==> config.mk <==
export PLATFORM = asap7
export DESIGN_NAME = led_fader
export DESIGN_NICKNAME = d
export VERILOG_FILES = /design/src/rtl/led_fader.sv
export SDC_FILE = /design/constraint.sdc
export NUM_CORES = 1
export LEC_CHECK = 0
export ABC_AREA = 1
export BUFFER_PORTS_ARGS = -buffer_cell BUFx2_ASAP7_75t_R
export CORE_MARGIN = 1
export CORE_UTILIZATION = 38
export CORNER = BC
export CTS_BUF_LIST = BUFx16f_ASAP7_75t_R
export CTS_CLUSTER_SIZE = 16
export DETAILED_ROUTE_END_ITERATION = 7
export GPL_TIMING_DRIVEN = 0
export PLACE_DENSITY = 0.59
export SYNTH_ARGS = -nofsm -noshare
export SYNTH_HDL_FRONTEND = slang
export SYNTH_SLANG_ARGS = --single-unit
==> constraint.sdc <==
# times in ps, capacitances in fF
create_clock -name CLK -period 306 [get_ports CLK]
set_input_delay 30.6 -clock CLK [delete_from_list [all_inputs] [get_ports CLK]]
set_output_delay 30.6 -clock CLK [all_outputs]
set_load 0.5 [all_outputs]
==> src/rtl/led_fader.sv <==
// led_fader: five-channel PWM LED fader.
// Each LED channel holds a brightness level that either jumps straight to a new on/off
// pattern (snap) or ramps one step per step_tick toward it (fade). Levels drive a shared
// free-running PWM counter comparison; LED outputs are registered.
//
// Ports:
//   CLK        system clock
//   RST_N      asynchronous active-low reset
//   pattern    target on/off pattern, bit n -> LEDn
//   pat_valid  pattern offered this cycle
//   pat_snap   1 = jump to pattern, 0 = fade; sampled only on acceptance
//   pat_ready  block idle and able to accept a pattern
//   busy       fade in progress
//   LED4..LED0 PWM-dimmed LED drive, active-high
module led_fader #(
  parameter int unsigned PWM_BITS = 4,
  parameter int unsigned STEP_DIV = 46875
) (
  input  logic       CLK,
  input  logic       RST_N,
  input  logic [4:0] pattern,
  input  logic       pat_valid,
  input  logic       pat_snap,
  output logic       pat_ready,
  output logic       busy,
  output logic       LED4,
  output logic       LED3,
  output logic       LED2,
  output logic       LED1,
  output logic       LED0
);

  localparam int unsigned NumLeds = 5;
  localparam int unsigned StepW   = (STEP_DIV > 1) ? $clog2(STEP_DIV) : 1;
  localparam logic [PWM_BITS-1:0] LvlMax  = '1;
  localparam logic [StepW-1:0]    StepEnd = StepW'(STEP_DIV - 1);

  localparam logic [0:0] StIdle   = 1'b0;
  localparam logic [0:0] StFading = 1'b1;

  logic [0:0]          state_q, state_d;
  logic [NumLeds-1:0]  target_q, target_d;
  logic [PWM_BITS-1:0] level_q [NumLeds];
  logic [PWM_BITS-1:0] level_d [NumLeds];
  logic [PWM_BITS-1:0] pwm_cnt_q, pwm_cnt_d;
  logic [StepW-1:0]    step_cnt_q, step_cnt_d;
  logic [NumLeds-1:0]  led_q, led_d;

  logic                step_tick;
  logic                accept;
  logic                all_done;
  logic [PWM_BITS-1:0] goal;

  always_comb begin
    pwm_cnt_d  = pwm_cnt_q + 1'b1;
    step_tick  = (step_cnt_q == StepEnd);
    // Step timebase is free-running; acceptance never realigns it.
    step_cnt_d = step_tick ? '0 : step_cnt_q + 1'b1;
    accept     = pat_valid && (state_q == StIdle);

    state_d  = state_q;
    target_d = target_q;
    level_d  = level_q;
    all_done = 1'b1;
    goal     = '0;

    if (accept) begin
      target_d = pattern;
      if (pat_snap) begin
        for (int n = 0; n < NumLeds; n++) begin
          level_d[n] = pattern[n] ? LvlMax : '0;
        end
      end else begin
        state_d = StFading;
      end
    end else if ((state_q == StFading) && step_tick) begin
      for (int n = 0; n < NumLeds; n++) begin
        goal = target_q[n] ? LvlMax : '0;
        if (level_q[n] < goal) begin
          level_d[n] = level_q[n] + 1'b1;
        end else if (level_q[n] > goal) begin
          level_d[n] = level_q[n] - 1'b1;
        end
        if (level_d[n] != goal) begin
          all_done = 1'b0;
        end
      end
      // Exit on the tick whose updated levels all sit at their goals.
      if (all_done) begin
        state_d = StIdle;
      end
    end

    for (int n = 0; n < NumLeds; n++) begin
      led_d[n] = (level_q[n] > pwm_cnt_q);
    end
  end

  always_ff @(posedge CLK or negedge RST_N) begin
    if (!RST_N) begin
      state_q    <= StIdle;
      target_q   <= '0;
      pwm_cnt_q  <= '0;
      step_cnt_q <= '0;
      led_q      <= '0;
      for (int n = 0; n < NumLeds; n++) begin
        level_q[n] <= '0;
      end
    end else begin
      state_q    <= state_d;
      target_q   <= target_d;
      pwm_cnt_q  <= pwm_cnt_d;
      step_cnt_q <= step_cnt_d;
      led_q      <= led_d;
      for (int n = 0; n < NumLeds; n++) begin
        level_q[n] <= level_d[n];
      end
    end
  end

  assign pat_ready = (state_q == StIdle);
  assign busy      = (state_q == StFading);
  assign LED4      = led_q[4];
  assign LED3      = led_q[3];
  assign LED2      = led_q[2];
  assign LED1      = led_q[1];
  assign LED0      = led_q[0];

endmodule

**Word level (Yosys, flattened, before mapping)**

Cells that the tools add are included.

- $add $sub $neg: 12
- Order comparisons: 15
- Eq/ne operators: 8
- Multiplexer cells: 45
- Bitwise operators: 1
- Reductions and logical operators: 6

Operators with widths:

| cell | number |
|---|---|
| $mux W4 | 30 |
| $mux W20 | 3 |
| $gt A4 B4 Y1 | 10 |
| $add A4 B1 Y4 const B | 6 |
| $lt A4 B4 Y1 | 5 |
| $ne A4 B4 Y1 | 5 |
| $sub A4 B1 Y4 const B | 5 |
| $add A16 B1 Y16 const B | 1 |
| $eq A16 B16 Y1 const B | 1 |
| $mux W16 | 1 |
| $mux W1 | 11 |
| $ne A2 B2 Y1 const B | 2 |
| $reduce_bool A2 Y1 | 2 |
| $reduce_and A3 Y1 | 1 |
| $logic_and A1 B1 Y1 | 2 |
| $reduce_and A2 Y1 | 1 |
| $not A1 Y1 | 1 |

- Register bits: 51
- Input port bits: 9
- Word-level logic and storage cells: 97

**Logic depth before layout (Yosys ltp)**

Gate-level depths: netlist of run 1.

- Depth in word-level cells: 17
- Depth in mapped cells: 13
- Gate-level depth less buffers: 12

**Least setup slack after synthesis of run 1**

No wires, ideal clock.

- Path type: register to register
- Start: register step_cnt_q[1]
- End: register step_cnt_q[14]
- Setup time: 14.7 ps
- Data arrival time: 201.5 ps
- Required time: 291.3 ps
- Setup slack: 89.9 ps
- Cell stages (with the launch flop): 10
- Buffers on the path: 0
- Clock period less this slack: 216.1 ps
- Path through: DFFASRHQNx1 > NOR2x2 > NAND3x2 > NOR3x2 > NAND2x2 > NOR2x2 > NAND2x2 > NOR2x2 > NAND2x1 > XOR2x2

- Cells in the longest elaborated chain, start to end: 2
- Elaborated cells on any way between the ends: 3
- Classes of those cells: add/sub (1); eq/ne (1); mux (1)

RTL lines:

| element | line | source |
|---|---|---|
| start: declaration | 46 | `logic [StepW-1:0] step_cnt_q, step_cnt_d;` |
| start signal: assignment | 113 | `step_cnt_q <= step_cnt_d;` |
| $add A16 B1 Y16 / $eq A16 B16 Y1 (equally long branches) | 58, 56 |  |
| $mux W16 (*) | 58 | `step_cnt_d = step_tick ? '0 : step_cnt_q + 1'b1;` |
| named net step_cnt_d[14] | 46 |  |

Mark *: on every way through the listed nets, which the timed path passes. The rest lies on a longest branch.
A chain may end at the register's enable or synchronous reset.

**Worst setup path in the final report of run 1**

- Start: register step_cnt_q[2]
- End: register level_q[6] (netlist name)

- Cells in the longest elaborated chain, start to end: 4

RTL lines:

| element | line | source |
|---|---|---|
| $eq A16 B16 Y1 | 56 | `step_tick = (step_cnt_q == StepEnd);` |
| $logic_and A1 B1 Y1 | 76 | `end else if ((state_q == StFading) && step_tick) begin` |
| $reduce_bool A2 Y1 (no line) | n/a |  |
| $reduce_and A2 Y1 (no line) | n/a |  |
| end signal: indexed assignment | 116 | `level_q[n] <= level_d[n];` |
| end: declaration | 43 | `logic [PWM_BITS-1:0] level_q [NumLeds];` |

Every way passes these cells.

==> metrics.txt, run 1 <==
detailed-route wire length per cell about 1.8 um; fin area 65.0 um^2; Hold Crit Start pat_snap; Routed Antenna Nets 0; post-synthesis sequential area ratio approximately a third; max incr delay on CP 58 ps; Area Growth Syn to Fin 13.3%; final worst-path cycle share roughly 80%; R2R Setup Slk between 60 and 70 ps; Port Buffers 15; Simple-Gate Fraction of Synth Area about 28%; Data arrival, critical path 256 ps; status completed; Final Setup Violations 0; Rows 45; drt pass-1 iters 4; post-cts resize count 0; Critical Path End Type flop; Die H between 10 and 15 um; most common cell after layout, fill and taps aside INVx1; CTS tree built; Syn Inst Count around 440; pre-CTS setup slack 72.5 ps; # hold bufs at CTS 0; Worst Tran Pin Value ~190 ps; GP Congestion approximately 0.53; crit-path cells INVx3 -> NOR2x2 -> NAND2x2 -> NOR2x2 -> AND2x4 -> AO21x2 -> INVx4 -> BUFx12f -> NOR2x2 -> AOI22x1; HP Class primary input to flop; CORE AREA between 100 and 150 um^2; Mean Syn Cell Area 0.130 um^2; clock skew 1.99 ps; Slew Viols, Final 0; buffers and inverters on the worst path 3; Max Cap Violations 0; First DRT Iteration DRCs 98; Ports 16; Post-DP Area around 63 um^2; commonest non-fill, non-tap cells in the layout 66 x INVx1, 51 x DFFASRHQNx1, 51 x TIEHIx1, 45 x NOR2x1, 40 x NAND2x1; fin cells between 600 and 700; synthesis warning total 1; slew margin rel. between 40% and 50%; Num CTS Buffers 5; unrepaired setup endpoints after global routing false; Largest delay share family, worst path simple AND/OR/NAND/NOR gates; vias per cell between 6 and 7; Starting Density between 30% and 40%; Pwr Density approximately 6800 nW/um^2; largest net degree at the start of global routing 52; placed insts 596; Pleak just over 0.04 uW; Post-Route WL between 1 and 1.5 mm; DRC 0; H-tree depth 2; WS Path Type flop to flop; slowest CP cell DFFASRHQNx1; Max Freq between 4000 and 5000 MHz; fraction of layout cells with a size suffix above 1 a little under a quarter; setup TNS 0 ps; adder-cell share of the synthesized area under 10%; clk buf depth 2; RR Endpoint level_q[6]; xor/xnor share of the synthesized area 2.79%; R2R Path Start step_cnt_q[2]; total gr overflow 0; Cells on Worst Hold Path 3; Post-Syn Area ~57 um^2; Hold EP busy; largest family of logic cells by synthesized area simple AND/OR/NAND/NOR gates; aggregate global-route resource usage 6.63%; worst-case reg-to-reg path depth 10; register bit total from synthesis a little over 50; Die Width 14.3 um; fin crit period around 240 ps; post-synthesis compound-gate area fraction between 20% and 30%; Final WS setup roughly 68 ps; Final nets between 500 and 600; number of global-route vias before repair between 3,000 and 4,000; DR vias approximately 3,900; final hold violations 0; Setup crit start kind flop; Clock transition at path regs between 9 and 10 ps; Clock Sinks between 50 and 60; most frequent CP cell NOR2x2; Max IR drop VDD between 3 and 4 mV; clock root buffer BUFx16f; worst path required time 324 ps; HPWL Detailed ~800 um; die area about 200 um^2; worst skew pair latency around 32 ps; global-route wire length before repair between 1.5 and 2 mm; Post-CTS Setup Bufs 0; CP max FO 10; ANT cells 0; Synth cell types 39
## worst max-delay path by stage
| stage | start | endpoint | slack [ps] | cells past startpoint |
|---|---|---|---|---|
| floorplan | step_cnt_q[1] | step_cnt_q[14] | 90 | 9 |
| global placement | step_cnt_q[2] | level_q[7] | 73 | 10 |
| detailed placement | step_cnt_q[2] | level_q[6] | 72 | 10 |
| CTS | step_cnt_q[2] | level_q[6] | 70 | 10 |
| global route | step_cnt_q[2] | level_q[6] | 58 | 10 |
| finish | step_cnt_q[2] | level_q[6] | 68 | 10 |
## cells in the mapped netlist (all sizes together)
| cell type | count | share of area (%) |
|---|---|---|
| AO32 | 1 | 0.20 |
| TIEHI | 1 | 0.076 |
| OR3 | 4 | 0.61 |
| NAND2 | 44 | 7.1 |
| OR4 | 3 | 0.53 |
| XOR2 | 10 | 2.8 |
| OR5 | 3 | 0.61 |
| OAI21 | 29 | 5.9 |
| AND3 | 15 | 2.3 |
| NAND3 | 10 | 3.0 |
| DFFASRHQN | 51 | 34 |
| AO221 | 4 | 1.0 |
| AND2 | 17 | 2.9 |
| INV | 69 | 5.4 |
| AND4 | 3 | 0.53 |
| AO31 | 2 | 0.81 |
| OA211 | 4 | 0.81 |
| AO21 | 29 | 4.4 |
| NOR2 | 54 | 9.1 |
| OA21 | 10 | 1.8 |
| AOI21 | 22 | 4.5 |
| MAJ | 13 | 3.0 |
| BUF | 21 | 3.4 |
| AOI22 | 15 | 3.8 |
| OR2 | 4 | 0.61 |
| NOR3 | 3 | 1.1 |
## flip-flops by register name, summed over array words and instances, names as in the netlist
register and flops:
busy 1, led_q 5, level_q 20, pwm_cnt_q 4, step_cnt_q 16, target_q 5
## power breakdown
part,switching [uW],internal (uW)
Clock,95.1,151
Sequential,0,182
Combinational,12.7,2.01
## per-layer routing
| layer | track usage [%] | vias to the layer above | routed length (um) |
|---|---|---|---|
| M7 | 0 | - | 0 |
| M6 | 0 | 0 | 0 |
| M5 | 1.32 | 0 | 17 |
| M4 | 1.32 | 17 | 49 |
| M3 | 14.4 | 116 | 564 |
| M2 | 14.8 | 2195 | 427 |
| M1 | - | 1534 | - |
## cell type report
class	count	area, um^2
tie	51	2.23
multi-input combinational	299	33.0
timing repair buffer	15	1.09
fill	798	83.9
sequential	51	19.3
tap	90	2.62
inverter	69	3.11
clock buffer	5	1.60
clock inverter	2	0.117
buffer	21	1.94
## worst min-delay path, stage by stage
cell	delay, ps
BUFx2	12
OR2x2	14
NAND2x1	6
## through the flow
step                      util, %  hold WS (ps)  total power [uW]
after floorplan                 -          13.7               191
after global placement       42.5          45.7               200
after detailed placement     42.5          46.8               200
after CTS                    43.7          18.3               446
after global routing         43.7          19.0               454
final                        43.7          19.4               442
## kinds of logic (layout without fill, tap and decap cells)
family,after synthesis,in the layout
simple gates,160,160
compound gates,116,116
buf+inv,90,112
flops,51,51
fa+ha+maj,13,13
xor+xnor,10,10
other cells,1,51
Note: power is estimated with default switching activity, not from simulation.
==> run 2: changes to the inputs <==
Settings changed: ABC_AREA 1 to 0.
Clock period 306 ps to 230 ps, I/O delays scaled along.
==> run 2 against run 1 <==
  * Count of clock-buffer cells in the layout stayed put
  * Synthesized cell count is 9.1% lower
  * Sequential power grew to 2.5 times the previous value
==> metrics.txt, run 2 <==
status completed; Syn Inst Count 401 (-9.1%); post-synthesis sequential area ratio 37.0% (+3.3 points); Overall Power 1880 uW (+320%); Post-Syn Area 52.2 um^2 (-9.0%); Pwr Density 31,100 nW/um^2 (+360%); Top FF cell, synth DFFASRHQNx1; worst skew pair latency 34 ps (about the same); slew margin rel. 40.6% (-1.5 points); Max Freq 4480 MHz (+6.6%); Final nets 488 (-6.5%); largest net degree at the start of global routing 52 (unchanged); CORE AREA 135 um^2 (-9.1%); CTS tree built; wire length on M3 534 um (-5.3%); GP Congestion 0.552 (+3.7%); placed insts 552 (-7.4%); slowest CP cell DFFASRHQNx1; Synth top cells by count 51 x DFFASRHQNx1, 42 x AO21x1, 39 x BUFx2; Max IR drop VDD 7.88 mV (+160%); Mean Syn Cell Area 0.130 um^2 (about the same); drt pass-1 iters 4 (unchanged); number of global-route vias before repair 3,443 (-5.9%); Data arrival, critical path 244 ps (-11 ps); max incr delay on CP 49 ps (-9 ps); most used standard cell by instance count after synthesis DFFASRHQNx1; R2R Path Start step_cnt_q[3]; Hold Crit Start pattern[2]; WS Path Type flop to flop; register bit total from synthesis 51 (unchanged); share of power burned in registers 24.3% (-17 points); clk buf depth 2 (unchanged); H-tree depth 2 (unchanged); First DRT Iteration DRCs 95 (-3.1%); HPWL Detailed 758 um (-5.2%); Worst Tran Pin Value 190 ps (+4.64 ps); Ports 16 (unchanged); Synth cell types 31 (-21%); RR Endpoint step_cnt_q[15]; synthesis warning total 1 (unchanged); Top reg by flops level_q; most frequent CP cell OR5x1; DR vias 3,938 (+2.0%); Top Registers level_q: 20 flops, step_cnt_q: 16 flops; Num CTS Buffers 5 (unchanged); Clock Sinks 51 (unchanged); Area Growth Syn to Fin 15.7%; Final Setup Violations 0 (unchanged); final worst-path cycle share 97.1% (+19 points); clock skew 2.82 ps (+0.832 ps); M4 WL post-DR 81 um (+65%); adder-cell share of the synthesized area 3.77% (+0.80 points); Comb power frac 57.4% (+54 points); Synth async-reset ratio 100% (unchanged); Setup crit start kind flop; total gr overflow 0 (unchanged); Simple-Gate Fraction of Synth Area 23.7% (-4.7 points); die area 188 um^2 (-7.8%); Post-Route WL 1.11 mm (+4.8%); unrepaired setup endpoints after global routing false; final hold violations 0 (unchanged); global-route wire length before repair 1.78 mm (+0.74%); Cells on Worst Hold Path 2 (-1); Max Cap Violations 0 (unchanged); leading area contributor after synthesis DFFASRHQNx1; clock root buffer BUFx16f; Clock transition at path regs 10 ps (about the same); buffers and inverters on the worst path 0 (-3); Largest register FFs 20 (unchanged); worst path required time 251 ps (-72 ps); largest family of logic cells by synthesized area compound AO/OA/AOI/OAI gates; crit-path cells OR5x1 -> OR5x1 -> OR5x1 -> XOR2x2 -> AND2x2; commonest non-fill, non-tap cells in the layout 51 x BUFx2, 51 x DFFASRHQNx1, 51 x TIEHIx1, 42 x AO21x1, 37 x INVx1; fin crit period 223 ps (-14.6 ps); DRC 0 (unchanged); Pleak 0.0325 uW (-20%); vias per cell 6.96 (+8.6%); Top Layer Used M5; fillers 752 (-5.8%); M2 WL 468 um (+9.6%); aggregate global-route resource usage 7.28% (+0.65 points); CP max FO 6 (-4); R2R Setup Slk 7 ps (-61 ps); clock share of power 18.3% (-37 points); Starting Density 38.6% (about the same); ANT cells 0 (unchanged); Hold EP target_q[2]; synth top area cells DFFASRHQNx1 37%, AO21x1 7.0%, BUFx2 5.4%; detailed-route wire length per cell 1.96 um (+12%); Rows 43 (-4.4%); Pint 1130 uW (+240%); Slew Viols, Final 0 (unchanged); xor/xnor share of the synthesized area 2.48% (-0.31 points); fin cells 566 (-6.1%); HP Class primary input to flop; share of the synthesized area in the top cell type 37.0% (+3.3 points); Port Buffers 15 (unchanged); Routed Antenna Nets 0 (unchanged); Die Width 13.7 um (-4.0%); NetSw 744 uW (+590%); Sw Ratio 39.7% (+15 points); Largest delay share family, worst path simple AND/OR/NAND/NOR gates; fraction of layout cells with a size suffix above 1 29.8% (+6.0 points); post-synthesis compound-gate area fraction 24.4% (+1.1 points); Critical Path End Type flop; Die H 13.7 um (-4.0%); worst-case reg-to-reg path depth 5 (-5)
[run 2: changes by cell type in the layout (fill, tap and decap cells not counted), sizes merged, moves of 11 or more]
cell and delta:
NAND2 -27, AND3 +15, INV -31, NOR2 -41
AOI21 -13, BUF +24, OAI21 -14, OR3 +15
AO21 +13, AOI22 -11
[run 2: kinds of logic (layout without fill, tap and decap cells)]
| logic type | after synthesis | after routing |
|---|---|---|
| AOI/OAI and AO/OA | 114 | 114 |
| xor gates and xnor gates | 8 | 8 |
| adders and majority gates | 15 | 15 |
| buffers and inverters | 76 | 105 |
| DFF | 51 | 51 |
| other | 1 | 51 |
| and+or+nand+nor | 136 | 136 |
[run 2: per-stage QoR]
step / hold WS (ps) / utilization [%] / TNS, ps / setup slack [ps] / cell area (um^2)
2_1_floorplan: 6.10 / - / -4.81 / -4.81 / 54.4
3_3_place_gp: 29.6 / 42.8 / -26.0 / -15.4 / 58.0
3_5_place_dp: 29.7 / 42.8 / -23.9 / -14.6 / 58.0
4_1_cts: 5.94 / 44.5 / 0 / 4.39 / 60.3
5_1_grt: 7.79 / 44.6 / 0 / 2.22 / 60.4
6_report: 8.09 / 44.6 / 0 / 6.62 / 60.4
[run 2: final cells by class]
type	instances	area, um^2	share of cell area (%)
Multi-Input combinational cell	273	28.4	47.0
Sequential cell	51	19.3	32.0
Buffer	39	2.89	4.78
Tap cell	86	2.51	4.15
Tie cell	51	2.23	3.69
Timing Repair Buffer	21	1.62	2.68
Inverter	37	1.62	2.68
Clock buffer	5	1.60	2.65
Clock inverter	3	0.233	0.386
[run 2: layer usage]
metal	vias to the layer above	GRT usage [%]
M1	1507	-
M2	2249	18.0
M3	165	13.8
M4	17	1.79
M5	0	1.93
M6	0	0
M7	-	0
[run 2: worst max-delay path by stage]
stage                  start              to  slack, ps  cells past startpoint
2_1_floorplan  step_cnt_q[0]  step_cnt_q[15]         -5                      5
3_3_place_gp   step_cnt_q[0]  step_cnt_q[15]        -15                      5
3_5_place_dp   step_cnt_q[0]  step_cnt_q[15]        -15                      5
4_1_cts        step_cnt_q[0]     level_q[10]          4                      7
5_1_grt        step_cnt_q[3]  step_cnt_q[15]          2                      5
6_report       step_cnt_q[3]  step_cnt_q[15]          7                      5
[run 2: power by group through the flow]
stage	sequential (uW)	combinational, uW	clock, uW
CTS	457	1070	349
global placement	462	1060	0
floorplan	455	961	0
detailed placement	462	1070	0
global route	462	1120	358
finish	456	1080	343
[run 2: timing repair]
item                       4_1_cts  5_1_grt
setup buffers                    5        1
setup endpoints to repair        3        9
gates resized for setup          0        3
pin swaps                        2        0
hold buffers                     0        0
==> run 3: changes to the inputs <==
--- a/config.mk
+++ b/config.mk
@@ -14,5 +14,4 @@
 export CTS_CLUSTER_SIZE = 16
 export DETAILED_ROUTE_END_ITERATION = 7
-export GPL_TIMING_DRIVEN = 0
 export PLACE_DENSITY = 0.59
 export SYNTH_ARGS = -nofsm -noshare
==> constraint.sdc (replaced) <==
# times in ps, capacitances in fF
create_clock -name CLK -period 230 [get_ports CLK]
set_input_delay 34.5 -clock CLK [delete_from_list [all_inputs] [get_ports CLK]]
set_output_delay 34.5 -clock CLK [all_outputs]
set_load 0.5 [all_outputs]
==> run 3 against run 2 <==
  * First-iteration DRC count decreased by 23%
  * Global-route usage decreased by 0.30 points
  * Critical path type unchanged
  * Largest power group unchanged
  * Clock power about the same
  * Largest cell class unchanged
==> metrics.txt, run 3 (same netlist as run 2, synthesis figures left out) <==
Top reg by flops level_q; buffers and inverters on the worst path 0 (unchanged); ANT cells 0 (unchanged); fin cells 559 (-1.2%); Ports 16 (unchanged); post-cts resize count 0 (unchanged); CORE AREA 135 um^2 (unchanged); Final nets 481 (-1.4%); total gr overflow 0 (unchanged); placed insts 551 (-0.18%); drt pass-1 iters 3 (-1); Slew Viols, Final 0 (unchanged); WS Path Type flop to flop; Rows 43 (unchanged); HP Class primary input to flop; CP max FO 5 (-1); Max Cap Violations 0 (unchanged); Area Growth Syn to Fin 15.7% (about the same); Overall Power 1870 uW (-0.12%); max incr delay on CP 47 ps (-2 ps); global-route wire length before repair 1.72 mm (-3.4%); Post-Route WL 1.05 mm (-5.1%); fillers 723 (-3.9%); Post-CTS Setup Bufs 0 (-5); Top Registers level_q: 20 flops, step_cnt_q: 16 flops; worst skew pair latency 34 ps (about the same); commonest non-fill, non-tap cells in the layout 51 x DFFASRHQNx1, 51 x TIEHIx1, 42 x AO21x1, 37 x INVx1, 36 x BUFx3; Routed Antenna Nets 0 (unchanged); H-tree depth 2 (unchanged); M4 WL post-DR 55 um (-32%); Critical Path End Type flop; M2 WL 438 um (-6.4%); unrepaired setup endpoints after global routing false; clock skew 3.09 ps (+0.267 ps); Port Buffers 15 (unchanged); Setup crit start kind flop; critical path launch point step_cnt_q[2]; die area 188 um^2 (unchanged); Clock transition at path regs 12 ps (+2 ps); Largest register FFs 20 (unchanged); slowest CP cell DFFASRHQNx1; GP Congestion 0.550 (-0.40%); number of global-route vias before repair 3,512 (+2.0%); DR vias 3,872 (-1.7%); detailed-route wire length per cell 1.88 um (-4.0%); Core Util, Final 44.6% (about the same); HPWL Detailed 754 um (-0.50%); R2R Setup Slk 11 ps (+5 ps); RR Endpoint step_cnt_q[15]; First DRT Iteration DRCs 73 (-23%); worst path required time 250 ps (about the same); fin crit period 219 ps (-4.80 ps); Cells on Worst Hold Path 2 (unchanged); final hold violations 0 (unchanged); wire length on M3 537 um (+0.56%); Post-DP Area 58.6 um^2 (+1.0%); Worst Tran Pin Value 125 ps (-65.2 ps); largest net degree at the start of global routing 52 (unchanged); Starting Density 38.6% (unchanged); Die H 13.7 um (unchanged); Hold Crit Start pattern[2]; slew margin rel. 61.0% (+20 points); R2R Path Start step_cnt_q[2]; Largest delay share family, worst path simple AND/OR/NAND/NOR gates; Max IR drop VDD 6.79 mV (-14%); fraction of layout cells with a size suffix above 1 28.8% (-1.0 points); DRC 0 (unchanged); fin area 60.4 um^2 (about the same); clk buf depth 2 (unchanged); Final Setup Violations 0 (unchanged); status completed; Num CTS Buffers 5 (unchanged); clock root buffer BUFx16f; most frequent CP cell OR5x1; final worst-path cycle share 95.0% (-2.1 points); aggregate global-route resource usage 6.98% (-0.30 points); Pwr Density 31,000 nW/um^2 (-0.16%); CTS tree built; vias per cell 6.93 (-0.44%); # hold bufs at CTS 0 (unchanged); Hold EP target_q[2]; Clock Sinks 51 (unchanged); Pleak 0.0333 uW (+2.6%); Data arrival, critical path 239 ps (-6 ps); crit-path cells OR5x1 -> OR5x1 -> OR5x1 -> XOR2x2 -> AND2x2; Max Freq 4570 MHz (+2.2%); Die Width 13.7 um (unchanged); worst-case reg-to-reg path depth 5 (unchanged)
run 3: changes by cell type in the layout (fill, tap and decap cells not counted), sizes merged:
cell / previous run / this run
BUF: 65 / 58
run 3: power by group:
group,switching [uW],internal (uW),leakage [uW]
clock,137,205,0.00179
combinational,451,521,0.0257
sequential,149,412,0.00585
total,736,1140,0.0333
run 3: layout make-up:
class | instances | area, um^2 | share of cell area, %
Clock inverter | 3 | 0.233 | 0.386
Tap cell | 86 | 2.51 | 4.15
Tie cell | 51 | 2.23 | 3.69
Multi-Input combinational cell | 273 | 28.4 | 47.0
Timing Repair Buffer | 53 | 4.53 | 7.50
Clock buffer | 5 | 1.60 | 2.65
Sequential cell | 51 | 19.3 | 32.0
Inverter | 37 | 1.62 | 2.68
run 3: worst reg2reg max path, stage by stage, from the launching register on:
cell	delay, ps
DFFASRHQNx1	47
OR5x1	37
OR5x1	44
OR5x1	38
XOR2x2	25
AND2x2	14
run 3: worst max-delay path by stage:
stage / end / slack (ps) / cells past startpoint
2_1_floorplan: step_cnt_q[15] / -5 / 5
3_3_place_gp: step_cnt_q[15] / 16 / 5
3_5_place_dp: step_cnt_q[15] / 14 / 5
4_1_cts: step_cnt_q[15] / 13 / 5
5_1_grt: step_cnt_q[15] / 5 / 5
6_report: step_cnt_q[15] / 11 / 5
run 3: metrics by stage:
stage               setup WS, ps  TNS (ps)  hold WS, ps
floorplan                  -4.81     -4.81         17.6
global placement            15.9         0         43.4
detailed placement          13.9         0         44.6
CTS                         13.0         0         17.8
global route                5.36         0         19.6
finish                      11.4         0         20.0
run 3: routing by layer:
layer	vias up	track usage, %	share of wire (%)
M7	-	0	0
M6	0	0	0
M5	0	1.72	1.8
M4	15	1.75	5.2
M3	142	14.4	51
M2	2223	16.1	42
M1	1492	-	-
